<file path="config.mk">
export PLATFORM = ihp-sg13g2
export DESIGN_NAME = intr_ctrl
export DESIGN_NICKNAME = d
export VERILOG_FILES = /design/src/rtl/intr_ctrl.sv
export SDC_FILE = /design/constraint.sdc
export NUM_CORES = 1
export LEC_CHECK = 0
export BUFFER_PORTS_ARGS = -buffer_cell sg13g2_buf_2
export CAP_MARGIN = 0
export CORE_MARGIN = 25
export CORE_UTILIZATION = 42
export CTS_BUF_LIST = sg13g2_buf_8 sg13g2_buf_16
export DETAILED_ROUTE_END_ITERATION = 6
export GPL_TIMING_DRIVEN = 0
export PLACE_DENSITY = 0.84
export SYNTH_ARGS = -nofsm -noshare
export SYNTH_HDL_FRONTEND = slang
export SYNTH_SLANG_ARGS = --single-unit
</file>
<file path="constraint.sdc">
create_clock -name clk -period 1.7 [get_ports clk]
set_clock_uncertainty 0.15 [all_clocks]
set_input_delay 0.255 -clock clk [delete_from_list [all_inputs] [get_ports clk]]
set_output_delay 0.255 -clock clk [all_outputs]
set_load 0.02 [all_outputs]
</file>
<file path="src/rtl/intr_ctrl.sv">
// Purpose : four-source interrupt controller with edge-latched pending bits,
//           per-source mask and an IDLE/ASSERT/SERVICE handshake with the CPU.
// Latency : pend sets on the edge after a source rises; irq follows one edge later.
// Backpressure: none; bus reads/writes complete in one cycle, reads are combinational.
//
// Ports:
//   clk, reset      rising-edge clock, synchronous active-high reset
//   we, re          bus write / read strobes
//   memAddr         bus address (PEND_BASE, MASK_BASE, VEC_BASE decoded)
//   dataBusIn/Out   bus write data / combinational read data (0 while we=1)
//   irqSrc[3:0]     level requests (timer, keys, switches, spare)
//   intAck          CPU accepts the presented interrupt
//   irq, irqId      request to CPU and index of the presented source
//
// Build option: define INTR_CTRL_ROTATE_EN for round-robin arbitration.
// Without it the lowest enabled pending index wins.

module intr_ctrl #(
  parameter int              BITS      = 32,
  parameter logic [BITS-1:0] PEND_BASE = BITS'(32'hF0000100),
  parameter logic [BITS-1:0] MASK_BASE = BITS'(32'hF0000104),
  parameter logic [BITS-1:0] VEC_BASE  = BITS'(32'hF0000108)
) (
  input  logic            clk,
  input  logic            reset,
  input  logic            we,
  input  logic            re,
  input  logic [BITS-1:0] memAddr,
  input  logic [BITS-1:0] dataBusIn,
  output logic [BITS-1:0] dataBusOut,
  input  logic [3:0]      irqSrc,
  input  logic            intAck,
  output logic            irq,
  output logic [1:0]      irqId
);

  typedef enum logic [1:0] {
    IDLE    = 2'd0,
    ASSERT  = 2'd1,
    SERVICE = 2'd2
  } state_t;

  state_t     state, state_n;
  logic [3:0] pend, pend_n;
  logic [3:0] mask;
  logic [3:0] src_q;
  logic [1:0] irq_id, irq_id_n;
  logic [3:0] req;
  logic [3:0] edge_set;
  logic [1:0] win_id;
  logic       win_vld;
  logic       wr_pend, wr_mask, wr_vec;

  assign wr_pend  = we && (memAddr == PEND_BASE);
  assign wr_mask  = we && (memAddr == MASK_BASE);
  assign wr_vec   = we && (memAddr == VEC_BASE);
  assign edge_set = irqSrc & ~src_q;
  assign req      = pend & mask;

`ifdef INTR_CTRL_ROTATE_EN
  logic [1:0] ptr;
  logic [1:0] idx;

  // Scan from the highest offset down so the request closest to ptr is the
  // last assignment and therefore the winner.
  always_comb begin
    win_vld = 1'b0;
    win_id  = ptr;
    idx     = ptr;
    for (int k = 3; k >= 0; k--) begin
      idx = ptr + 2'(k);
      if (req[idx]) begin
        win_vld = 1'b1;
        win_id  = idx;
      end
    end
  end

  always_ff @(posedge clk) begin
    if (reset) begin
      ptr <= 2'd0;
    end else if (state == ASSERT && intAck) begin
      ptr <= irq_id + 2'd1;
    end
  end
`else
  always_comb begin
    win_vld = 1'b0;
    win_id  = 2'd0;
    for (int k = 3; k >= 0; k--) begin
      if (req[k]) begin
        win_vld = 1'b1;
        win_id  = 2'(k);
      end
    end
  end
`endif

  always_ff @(posedge clk) begin
    if (reset) begin
      state  <= IDLE;
      pend   <= 4'd0;
      irq_id <= 2'd0;
      src_q  <= 4'd0;
    end else begin
      state  <= state_n;
      pend   <= pend_n;
      irq_id <= irq_id_n;
      src_q  <= irqSrc;
    end
  end

  always_ff @(posedge clk) begin
    if (reset) begin
      mask <= 4'd0;
    end else if (wr_mask) begin
      mask <= dataBusIn[3:0];
    end
  end

  always_comb begin
    state_n  = state;
    irq_id_n = irq_id;
    pend_n   = pend;
    if (wr_pend) begin
      pend_n = pend_n & ~dataBusIn[3:0];
    end
    case (state)
      IDLE: begin
        if (win_vld) begin
          irq_id_n = win_id;
          state_n  = ASSERT;
        end
      end
      ASSERT: begin
        if (intAck) begin
          pend_n[irq_id] = 1'b0;
          state_n        = SERVICE;
        end else if (!mask[irq_id]) begin
          // Source masked while presented: withdraw, leave it pending.
          state_n = IDLE;
        end
      end
      SERVICE: begin
        if (wr_vec) begin
          state_n = IDLE;
        end
      end
      default: state_n = IDLE;
    endcase
    // A fresh rising edge always beats any clear in the same cycle.
    pend_n = pend_n | edge_set;
  end

  assign irq   = (state == ASSERT);
  assign irqId = irq_id;

  always_comb begin
    dataBusOut = '0;
    if (re && !we) begin
      if (memAddr == PEND_BASE) begin
        dataBusOut[3:0] = pend;
      end else if (memAddr == MASK_BASE) begin
        dataBusOut[3:0] = mask;
      end else if (memAddr == VEC_BASE) begin
        dataBusOut[9:8] = state;
        dataBusOut[1:0] = irq_id;
      end
    end
  end

endmodule

</file>
==> results.sh, run 1 <==
export IMPL_rows=18
export IMPL_crit_type="primary input to output pin"
export IMPL_multi_input_area_um2=1150
export IMPL_drv_fanout=0
export IMPL_crit_path_start_kind="primary input"
export IMPL_cp_slowest_stage_delay_ns=0.25
export IMPL_worstSkewPairLatency_ns=0.14
export IMPL_ys_ff_latch=16
export IMPL_tightestPinTransition_ns=0.314
export IMPL_via_count=1259
export IMPL_htree_levels=2
export IMPL_drc=0
export IMPL_dieHeight_um=121
export IMPL_p_leak_nw=121
export IMPL_reg2reg_from="state[0]"
export IMPL_fill_cells=257
export IMPL_pwr_share_comb_pct=12.7
export IMPL_max_clock_path_buffers=2
export IMPL_fp_coreArea_um2=4800
export IMPL_antenna_found_initial=0
export IMPL_hold_viol=0
export IMPL_grt_pass1_wl_um=8630
export IMPL_grt_max_degree=9
export IMPL_start_util_pct=44.6
export IMPL_p_int_mw=0.797
export IMPL_synthFlopType="dfrbpq_1"
export IMPL_p_switching_mw=0.176
export IMPL_slowest_stage="or4_1"
export IMPL_synth_xor_area_share_pct=0
export IMPL_insertedDiodeCount=0
export IMPL_ios=108
export IMPL_cts_tree="done"
export IMPL_synth_simple_gate_area_share_pct=36.9
export IMPL_setup_violations=0
export IMPL_place_hpwl_um=5170
export IMPL_syn_area_um2=2140
export IMPL_pwr_share_seq_pct=54.6
export IMPL_cp_max_fo=6
export IMPL_report_final_slew_viol_count=0
export IMPL_hold_worst_slack_ns=0.105
export IMPL_min_from="reset"
export IMPL_numCtsBuffers=5
export IMPL_register_area_um2=784
export IMPL_ant_nets=0
export IMPL_critPathCaptureType="output pin"
export IMPL_fmax_mhz=615
export IMPL_drt_wirelength_per_cell_um=23.7
export IMPL_first_pass_iters=4
export IMPL_outcome="complete, no violations"
export IMPL_syn2layout_area_growth_pct=45.3
export IMPL_grt_overflow_total=0
export IMPL_nNetsFinal=330
export IMPL_yosys_mux_area_fraction_pct=6.87
export IMPL_postCtsHoldBufs=0
export IMPL_tap_cells=0
export IMPL_relSlewSlack_pct=87.5
export IMPL_gp_congestion=0.608
export IMPL_drt_iter0_drc=128
export IMPL_synth_comb_area_leader="simple AND/OR/NAND/NOR gates"
export IMPL_drive_gt1_share_pct=25.9
export IMPL_power_frac_clock_pct=32.7
export IMPL_dp_cells=248
export IMPL_power_per_cell_area_nw_per_um2=313
export IMPL_cts_sink_count=16
export IMPL_cts_root_buf="buf_8"
export IMPL_critPathLaunch="memAddr[10]"
export IMPL_setup_tns_ns=0
export IMPL_final_cells=255
export IMPL_path_cells="buf_2, or4_1, nor4_2, nand4_1, buf_4, nor4_1, buf_2"
export IMPL_die_area_um2=14700
export IMPL_finalCritPeriodShare_pct=95.6
export IMPL_final_common_cell="buf_2"
export IMPL_grt_pass1_vias=1284
export IMPL_port_buffer_count=53
export IMPL_track_usage_pct=5.60
export IMPL_cp_required_ns=1.29
export IMPL_cp_arrival_ns=1.22
export IMPL_fin_crit_ns=1.63
export IMPL_max_cap_viol_count=0
export IMPL_hold_class="primary input to register"
export IMPL_routed_wl_um=6030
export IMPL_clkTransAtPathRegs_ns=0.02
export IMPL_fp_dieW_um=121
export IMPL_vdd_drop_max_mv=4.56
export IMPL_ys_seq_area_share_pct=36.6
export IMPL_timing_critical_path_mode_cell="buf_2"
export IMPL_layout_common_cells="buf_2 (53), buf_1 (31), tielo (26)"
export IMPL_ys_warn_count=1
export IMPL_avgSynthCellArea_um2=14.0
export IMPL_synthCells=153
export IMPL_synth_cell_type_count=26
export IMPL_synth_compound_area_share_pct=8.13
export IMPL_vias_per_cell=4.94
export IMPL_p_sw_share_pct=18.1
cells by family (layout without fill, tap and decap cells):
logic type | after synthesis | count (layout)
simple gates | 78 | 78
buf+inv | 33 | 95
compound gates | 17 | 17
flops | 16 | 16
mux | 7 | 7
other cells | 2 | 42
sequential cells by signal, indices dropped and copies added, names as in the netlist:
signal	flops
irqId	2
mask	4
pend	4
src_q	4
state	2
stage by stage:
step	util [%]	worst slack, ns	cell area, µm²	total power, mW
after CTS	63.7	0.0367	3060	0.970
after floorplan	-	0.0270	2430	0.603
after detailed placement	60.9	-0.0834	2920	0.650
final	64.7	0.0740	3110	0.972
after global placement	60.6	-0.0853	2910	0.646
after global routing	64.7	-0.00415	3110	1.01
final timing paths:
check,slack (ns),end,cells past startpoint
setup reg to reg,0.65,pend[3],4
setup / recovery,0.07,dataBusOut[3],7
hold reg to reg,0.18,pend[3],2
hold / removal,0.10,src_q[3],2
power by group through the flow:
stage,combinational [mW],sequential (mW),clock (mW)
detailed placement,0.116,0.534,0
global route,0.138,0.531,0.343
CTS,0.116,0.530,0.323
finish,0.124,0.531,0.318
floorplan,0.0710,0.532,0
global placement,0.112,0.534,0
cell type report:
cell class	instances	area share, %
buffer	28	6.54
clock buffer	5	3.79
inverter	5	0.876
multi-input combinational	102	37.1
sequential	16	25.2
tie	42	9.81
timing repair buffer	57	16.6
per-layer routing:
metal / global-route usage [%] / vias up / share of wire [%] / wire length (µm)
Metal3: 8.73 / 48 / 44 / 2630
Metal1: - / 692 / - / -
Metal4: 0.360 / 0 / 4.2 / 253
Metal2: 13.9 / 519 / 52 / 3150
Metal5: 0 / - / 0 / 0
timing repair:
item                                   in CTS  in global routing
endpoints found under the hold margin       0                  0
setup buffers                               1                  1
resized for setup                           0                  4
pin swaps                                   1                  2
setup endpoints to repair                   6                  5
worst max-delay path, delay by kind of cell:
| kind | cells | cell delay (ns) |
|---|---|---|
| AND/OR/NAND/NOR | 4 | 0.64 |
| buffers and inverters | 3 | 0.33 |
synth_stat cells, types with 3 or more instances:
cell,count,share of area (%)
nor2_1,5,1.7
nor2b_1,19,8.1
a21oi_1,5,2.1
inv_1,5,1.3
mux2_1,6,5.1
nand2_1,8,2.7
dfrbpq_1,16,37
nor4_2,3,3.1
nor4_1,10,5.1
and2_1,7,3.0
nand3b_1,3,1.8
nand2b_1,6,2.5
and3_1,4,2.4
buf_1,28,9.5
a22oi_1,8,4.1
nor3_1,3,1.3
o21ai_1,3,1.3
nand4_1,3,1.5
No activity file was read; power rests on OpenSTA's default activity.
==> run 2: changes to the inputs <==
BUFFER_PORTS_ARGS = -buffer_cell sg13g2_buf_4   (was -buffer_cell sg13g2_buf_2)
==> run 2 against run 1 <==
Effect of this change: sequential cell count stayed put; critical endpoint is now dataBusOut[8]; hold slack improved by 0.0049 ns; via count is 0.64% higher; largest cell class unchanged.
==> results.sh, run 2 (synthesized netlist as in run 1, its figures left out) <==
export IMPL_outcome="complete, no violations"
export IMPL_min_from="reset"
export IMPL_reg2reg_from="state[0]"
export IMPL_insertedDiodeCount=0
export IMPL_crit_path_start_kind="primary input"
export IMPL_p_leak_nw=105
export IMPL_whs_endpoint="src_q[3]"
export IMPL_hold_class="primary input to register"
export IMPL_ant_nets=0
export IMPL_ios=108
export IMPL_syn2layout_area_growth_pct=59.8
export IMPL_cp_max_fo=6
export IMPL_max_clock_path_buffers=2
export IMPL_r2r_end="pend[3]"
export IMPL_fp_coreArea_um2=4800
export IMPL_vdd_drop_max_mv=3.02
export IMPL_cp_required_ns=1.29
export IMPL_tightestPinTransition_ns=0.303
export IMPL_first_pass_iters=4
export IMPL_post_dp_cell_area_um2=3210
export IMPL_power_per_cell_area_nw_per_um2=292
export IMPL_drive_gt1_share_pct=26.7
export IMPL_reg_largest_list="mask (4), pend (4), src_q (4)"
export IMPL_dieHeight_um=121
export IMPL_tap_cells=0
export IMPL_rows=18
export IMPL_holdPathStages=2
export IMPL_routed_wl_um=6310
export IMPL_fin_crit_ns=1.65
export IMPL_cts_sink_count=16
export IMPL_drt_iter0_drc=60
export IMPL_crit_type="primary input to output pin"
export IMPL_power_mw=0.997
export IMPL_nNetsFinal=330
export IMPL_final_common_cell="buf_4"
export IMPL_cts_tree="done"
export IMPL_route_metal3_wl_um=2760
export IMPL_rsz0062_at_grt="no"
export IMPL_fp_dieW_um=121
export IMPL_critPathCaptureType="output pin"
export IMPL_fmax_mhz=608
export IMPL_vias_per_cell=4.97
export IMPL_relSlewSlack_pct=87.9
export IMPL_grt_max_degree=9
export IMPL_start_util_pct=44.6
export IMPL_finalCoreUtilization_pct=71.2
export IMPL_via_count=1267
export IMPL_hold_viol=0
export IMPL_port_buffer_count=53
export IMPL_worstSkewPairLatency_ns=0.14
export IMPL_grt_overflow_total=0
export IMPL_htree_levels=2
export IMPL_cp_arrival_ns=1.24
export IMPL_setup_violations=0
export IMPL_postCtsHoldBufs=0
export IMPL_layout_common_cells="buf_4 (54), buf_1 (31), tielo (26)"
export IMPL_die_area_um2=14700
export IMPL_clkTransAtPathRegs_ns=0.02
export IMPL_drt_wirelength_per_cell_um=24.8
export IMPL_metal4_wirelength_um=196
export IMPL_finalCritPeriodShare_pct=96.8
export IMPL_gp_congestion=0.604
export IMPL_reg2reg_depth=4
export IMPL_max_cap_viol_count=0
export IMPL_r2r_setup_slack_ns=0.62
export IMPL_drc=0
export IMPL_wl_metal2_um=3360
export IMPL_grt_pass1_vias=1264
export IMPL_numCtsBuffers=5
export IMPL_antenna_found_initial=0
export IMPL_track_usage_pct=5.90
export IMPL_report_final_slew_viol_count=0
export IMPL_fin_area_um2=3420
export IMPL_cts_root_buf="buf_8"
export IMPL_grt_pass1_wl_um=9100
export IMPL_drv_fanout=0
export IMPL_place_hpwl_um=5440
## run 2: cell types whose count changed in the layout (fill, tap and decap cells not counted)
cell    before  now
nor4_2       7    9
buf_4        1   54
nor4_1       6    4
buf_2       53    0
## run 2: cell type report
class	count	area, µm²
plain buffers	28	203
flip-flops and latches	16	784
repair buffers	57	806
multi-input cells	102	1180
inverters	5	27.2
tie cells	42	305
fillers	255	1380
clock buffers	5	118
## run 2: timing repair
action,CTS,global route
pin swaps,2,2
setup buffers,2,0
setup endpoints to repair,6,5
gates resized for setup,0,6
## run 2: per-layer routing
metal	share of wire, %	vias up	track usage (%)
Metal4	3.1	0	0.262
Metal5	0	-	0
Metal3	44	38	9.18
Metal1	-	695	-
Metal2	53	534	14.8
## run 2: worst max-delay path by stage
| stage | from | end | slack (ns) |
|---|---|---|---|
| floorplan | memAddr[18] | dataBusOut[2] | 0.03 |
| global placement | memAddr[18] | dataBusOut[8] | -0.13 |
| detailed placement | memAddr[18] | dataBusOut[8] | -0.14 |
| CTS | memAddr[14] | dataBusOut[8] | 0.03 |
| global route | memAddr[9] | dataBusOut[1] | 0.003 |
| finish | memAddr[14] | dataBusOut[8] | 0.05 |
## run 2: power by group
group          switching [mW]  internal, mW  total (mW)
Combinational          0.0675        0.0785       0.146
Clock                   0.104         0.216       0.320
Sequential            0.00680         0.524       0.531
## run 2: per-stage QoR
| stage | std cells | setup TNS [ns] | hold slack (ns) | setup WS [ns] |
|---|---|---|---|---|
| 3_5_place_dp | 248 | -0.581 | 0.175 | -0.143 |
| 3_3_place_gp | 246 | -0.581 | 0.169 | -0.127 |
| 4_1_cts | 255 | 0 | 0.109 | 0.0308 |
| 5_1_grt | 255 | 0 | 0.115 | 0.00338 |
| 6_report | 255 | 0 | 0.110 | 0.0541 |
| 2_1_floorplan | 193 | 0 | 0.162 | 0.0270 |
## run 2: worst max-delay path, stage by stage
cell     delay [ns]
buf_4          0.06
or4_1          0.21
nor4_2         0.13
nand4_1        0.16
buf_4          0.13
nor4_2         0.15
buf_4          0.15
==> run 3: changes to the inputs <==
BUFFER_PORTS_ARGS = -buffer_cell sg13g2_buf_1   (was -buffer_cell sg13g2_buf_4)
CAP_MARGIN = unset   (was 0)
==> run 3 against run 2 <==
Effect of this change: hold slack worse by 0.0077 ns; die area is the same; core utilization fell by 8.0 points; fmax is 0.54% lower; via count decreased by 5.0%; largest power group unchanged; register-to-register slack improved by 0.05 ns; non-clock buffer count increased by 1; wire length shrank 4.9%; sequential power is essentially flat.
==> results.sh, run 3 (synthesized netlist as in run 1, its figures left out) <==
export IMPL_critPathCaptureType="output pin"
export IMPL_tightestPinTransition_ns=0.304
export IMPL_grt_max_degree=9
export IMPL_cts_root_buf="buf_8"
export IMPL_cts_sink_count=16
export IMPL_tap_cells=0
export IMPL_antenna_found_initial=0
export IMPL_htree_levels=2
export IMPL_cp_top_family="simple AND/OR/NAND/NOR gates"
export IMPL_grt_pass1_wl_um=8600
export IMPL_p_int_mw=0.787
export IMPL_report_final_slew_viol_count=0
export IMPL_grt_overflow_total=0
export IMPL_drt_wirelength_per_cell_um=23.5
export IMPL_start_util_pct=44.6
export IMPL_cts_tree="done"
export IMPL_power_mw=0.961
export IMPL_drt_iter0_drc=72
export IMPL_path_cells="buf_1, or4_1, nor4_2, nand4_1, buf_2, nor4_1, buf_2"
export IMPL_max_clock_path_buffers=2
export IMPL_vdd_drop_max_mv=5.03
export IMPL_fin_crit_ns=1.65
export IMPL_fp_dieW_um=121
export IMPL_layout_common_cells="buf_1 (81), tielo (26), nor2b_1 (19)"
export IMPL_drv_fanout=0
export IMPL_syn2layout_area_growth_pct=41.7
export IMPL_dp_cells=248
export IMPL_fmax_mhz=604
export IMPL_via_count=1204
export IMPL_worstSkewPairLatency_ns=0.14
export IMPL_gp_congestion=0.607
export IMPL_pwr_share_comb_pct=11.8
export IMPL_place_ws_ns=-0.103
export IMPL_cp_max_fo=5
export IMPL_crit_type="primary input to output pin"
export IMPL_cp_required_ns=1.29
export IMPL_grt_pass1_vias=1293
export IMPL_fill_cells=251
export IMPL_finalCritPeriodShare_pct=97.3
export IMPL_cp_arrival_ns=1.25
export IMPL_crit_path_start_kind="primary input"
export IMPL_die_area_um2=14700
export IMPL_ant_nets=0
export IMPL_cp_slowest_stage_delay_ns=0.21
export IMPL_outcome="complete, no violations"
export IMPL_relSlewSlack_pct=87.9
export IMPL_path_buf_inv=3
export IMPL_vias_per_cell=4.70
export IMPL_setup_violations=0
export IMPL_reg_largest_list="mask (4), pend (4), src_q (4)"
export IMPL_final_common_cell="buf_1"
export IMPL_numCtsBuffers=5
export IMPL_p_switching_mw=0.174
export IMPL_drc=0
export IMPL_nNetsFinal=331
export IMPL_p_leak_nw=123
export IMPL_routed_wl_um=6010
export IMPL_finalWorstSetupSlack_ns=0.0451
export IMPL_postCtsHoldBufs=0
export IMPL_power_per_cell_area_nw_per_um2=317
export IMPL_ios=108
export IMPL_clkTransAtPathRegs_ns=0.02
export IMPL_dieHeight_um=121
export IMPL_p_sw_share_pct=18.1
export IMPL_port_buffer_count=53
export IMPL_timing_critical_path_mode_cell="buf_2"
export IMPL_max_cap_viol_count=0
export IMPL_final_cells=256
export IMPL_place_hpwl_um=5120
export IMPL_rows=18
export IMPL_finalCoreUtilization_pct=63.2
export IMPL_power_frac_clock_pct=32.9
export IMPL_first_pass_iters=3
export IMPL_slowest_stage="or4_1"
export IMPL_track_usage_pct=5.57
export IMPL_drive_gt1_share_pct=7.03
export IMPL_hold_viol=0
export IMPL_setup_tns_ns=0
export IMPL_fp_coreArea_um2=4800
export IMPL_hold_class="primary input to register"
export IMPL_insertedDiodeCount=0
export IMPL_pwr_share_seq_pct=55.3
==> run 3: changes by cell type in the layout (fill, tap and decap cells not counted) <==
cell,previous run,this run
buf_4,54,0
nor4_1,4,5
nor4_2,9,8
buf_1,31,81
buf_2,0,5
==> run 3: final cells by class <==
class | instances | area [µm²] | area share, %
plain buffers | 28 | 203 | 6.70
flip-flops and latches | 16 | 784 | 25.9
repair buffers | 58 | 430 | 14.2
multi-input cells | 102 | 1160 | 38.4
clock buffers | 5 | 118 | 3.89
tie cells | 42 | 305 | 10.1
inverters | 5 | 27.2 | 0.898
==> run 3: metrics by stage <==
stage,instance area (µm²),hold WS (ns)
4_1_cts,2970,0.101
3_5_place_dp,2830,0.177
3_3_place_gp,2810,0.167
5_1_grt,3030,0.119
6_report,3030,0.102
2_1_floorplan,2430,0.162
==> run 3: power groups by stage <==
stage,clock network (mW),registers [mW],logic (mW)
5_1_grt,0.338,0.532,0.128
3_3_place_gp,0,0.534,0.102
2_1_floorplan,0,0.532,0.0710
3_5_place_dp,0,0.534,0.105
6_report,0.316,0.531,0.114
4_1_cts,0.321,0.531,0.106
==> run 3: final timing paths <==
path / startpoint / endpoint / slack, ns / cells after the start
max reg2reg: state[0] / pend[3] / 0.67 / 4
max: memAddr[14] / dataBusOut[9] / 0.05 / 7
min: reset / src_q[3] / 0.10 / 2
min reg2reg: src_q[1] / pend[1] / 0.18 / 2
==> run 3: timing repair <==
| action | CTS | global route |
|---|---|---|
| setup buffers | 2 | 1 |
| setup endpoints to repair | 6 | 6 |
| gates resized for setup | 2 | 7 |
| pin swaps | 1 | 4 |
==> run 3: per-layer routing <==
metal / vias up / part of all wire, % / GRT usage (%) / wire, µm
Metal1: 695 / - / - / -
Metal2: 499 / 56 / 14.3 / 3390
Metal3: 10 / 43 / 8.61 / 2570
Metal4: 0 / 0.77 / 0 / 46
Metal5: - / 0 / 0 / 0
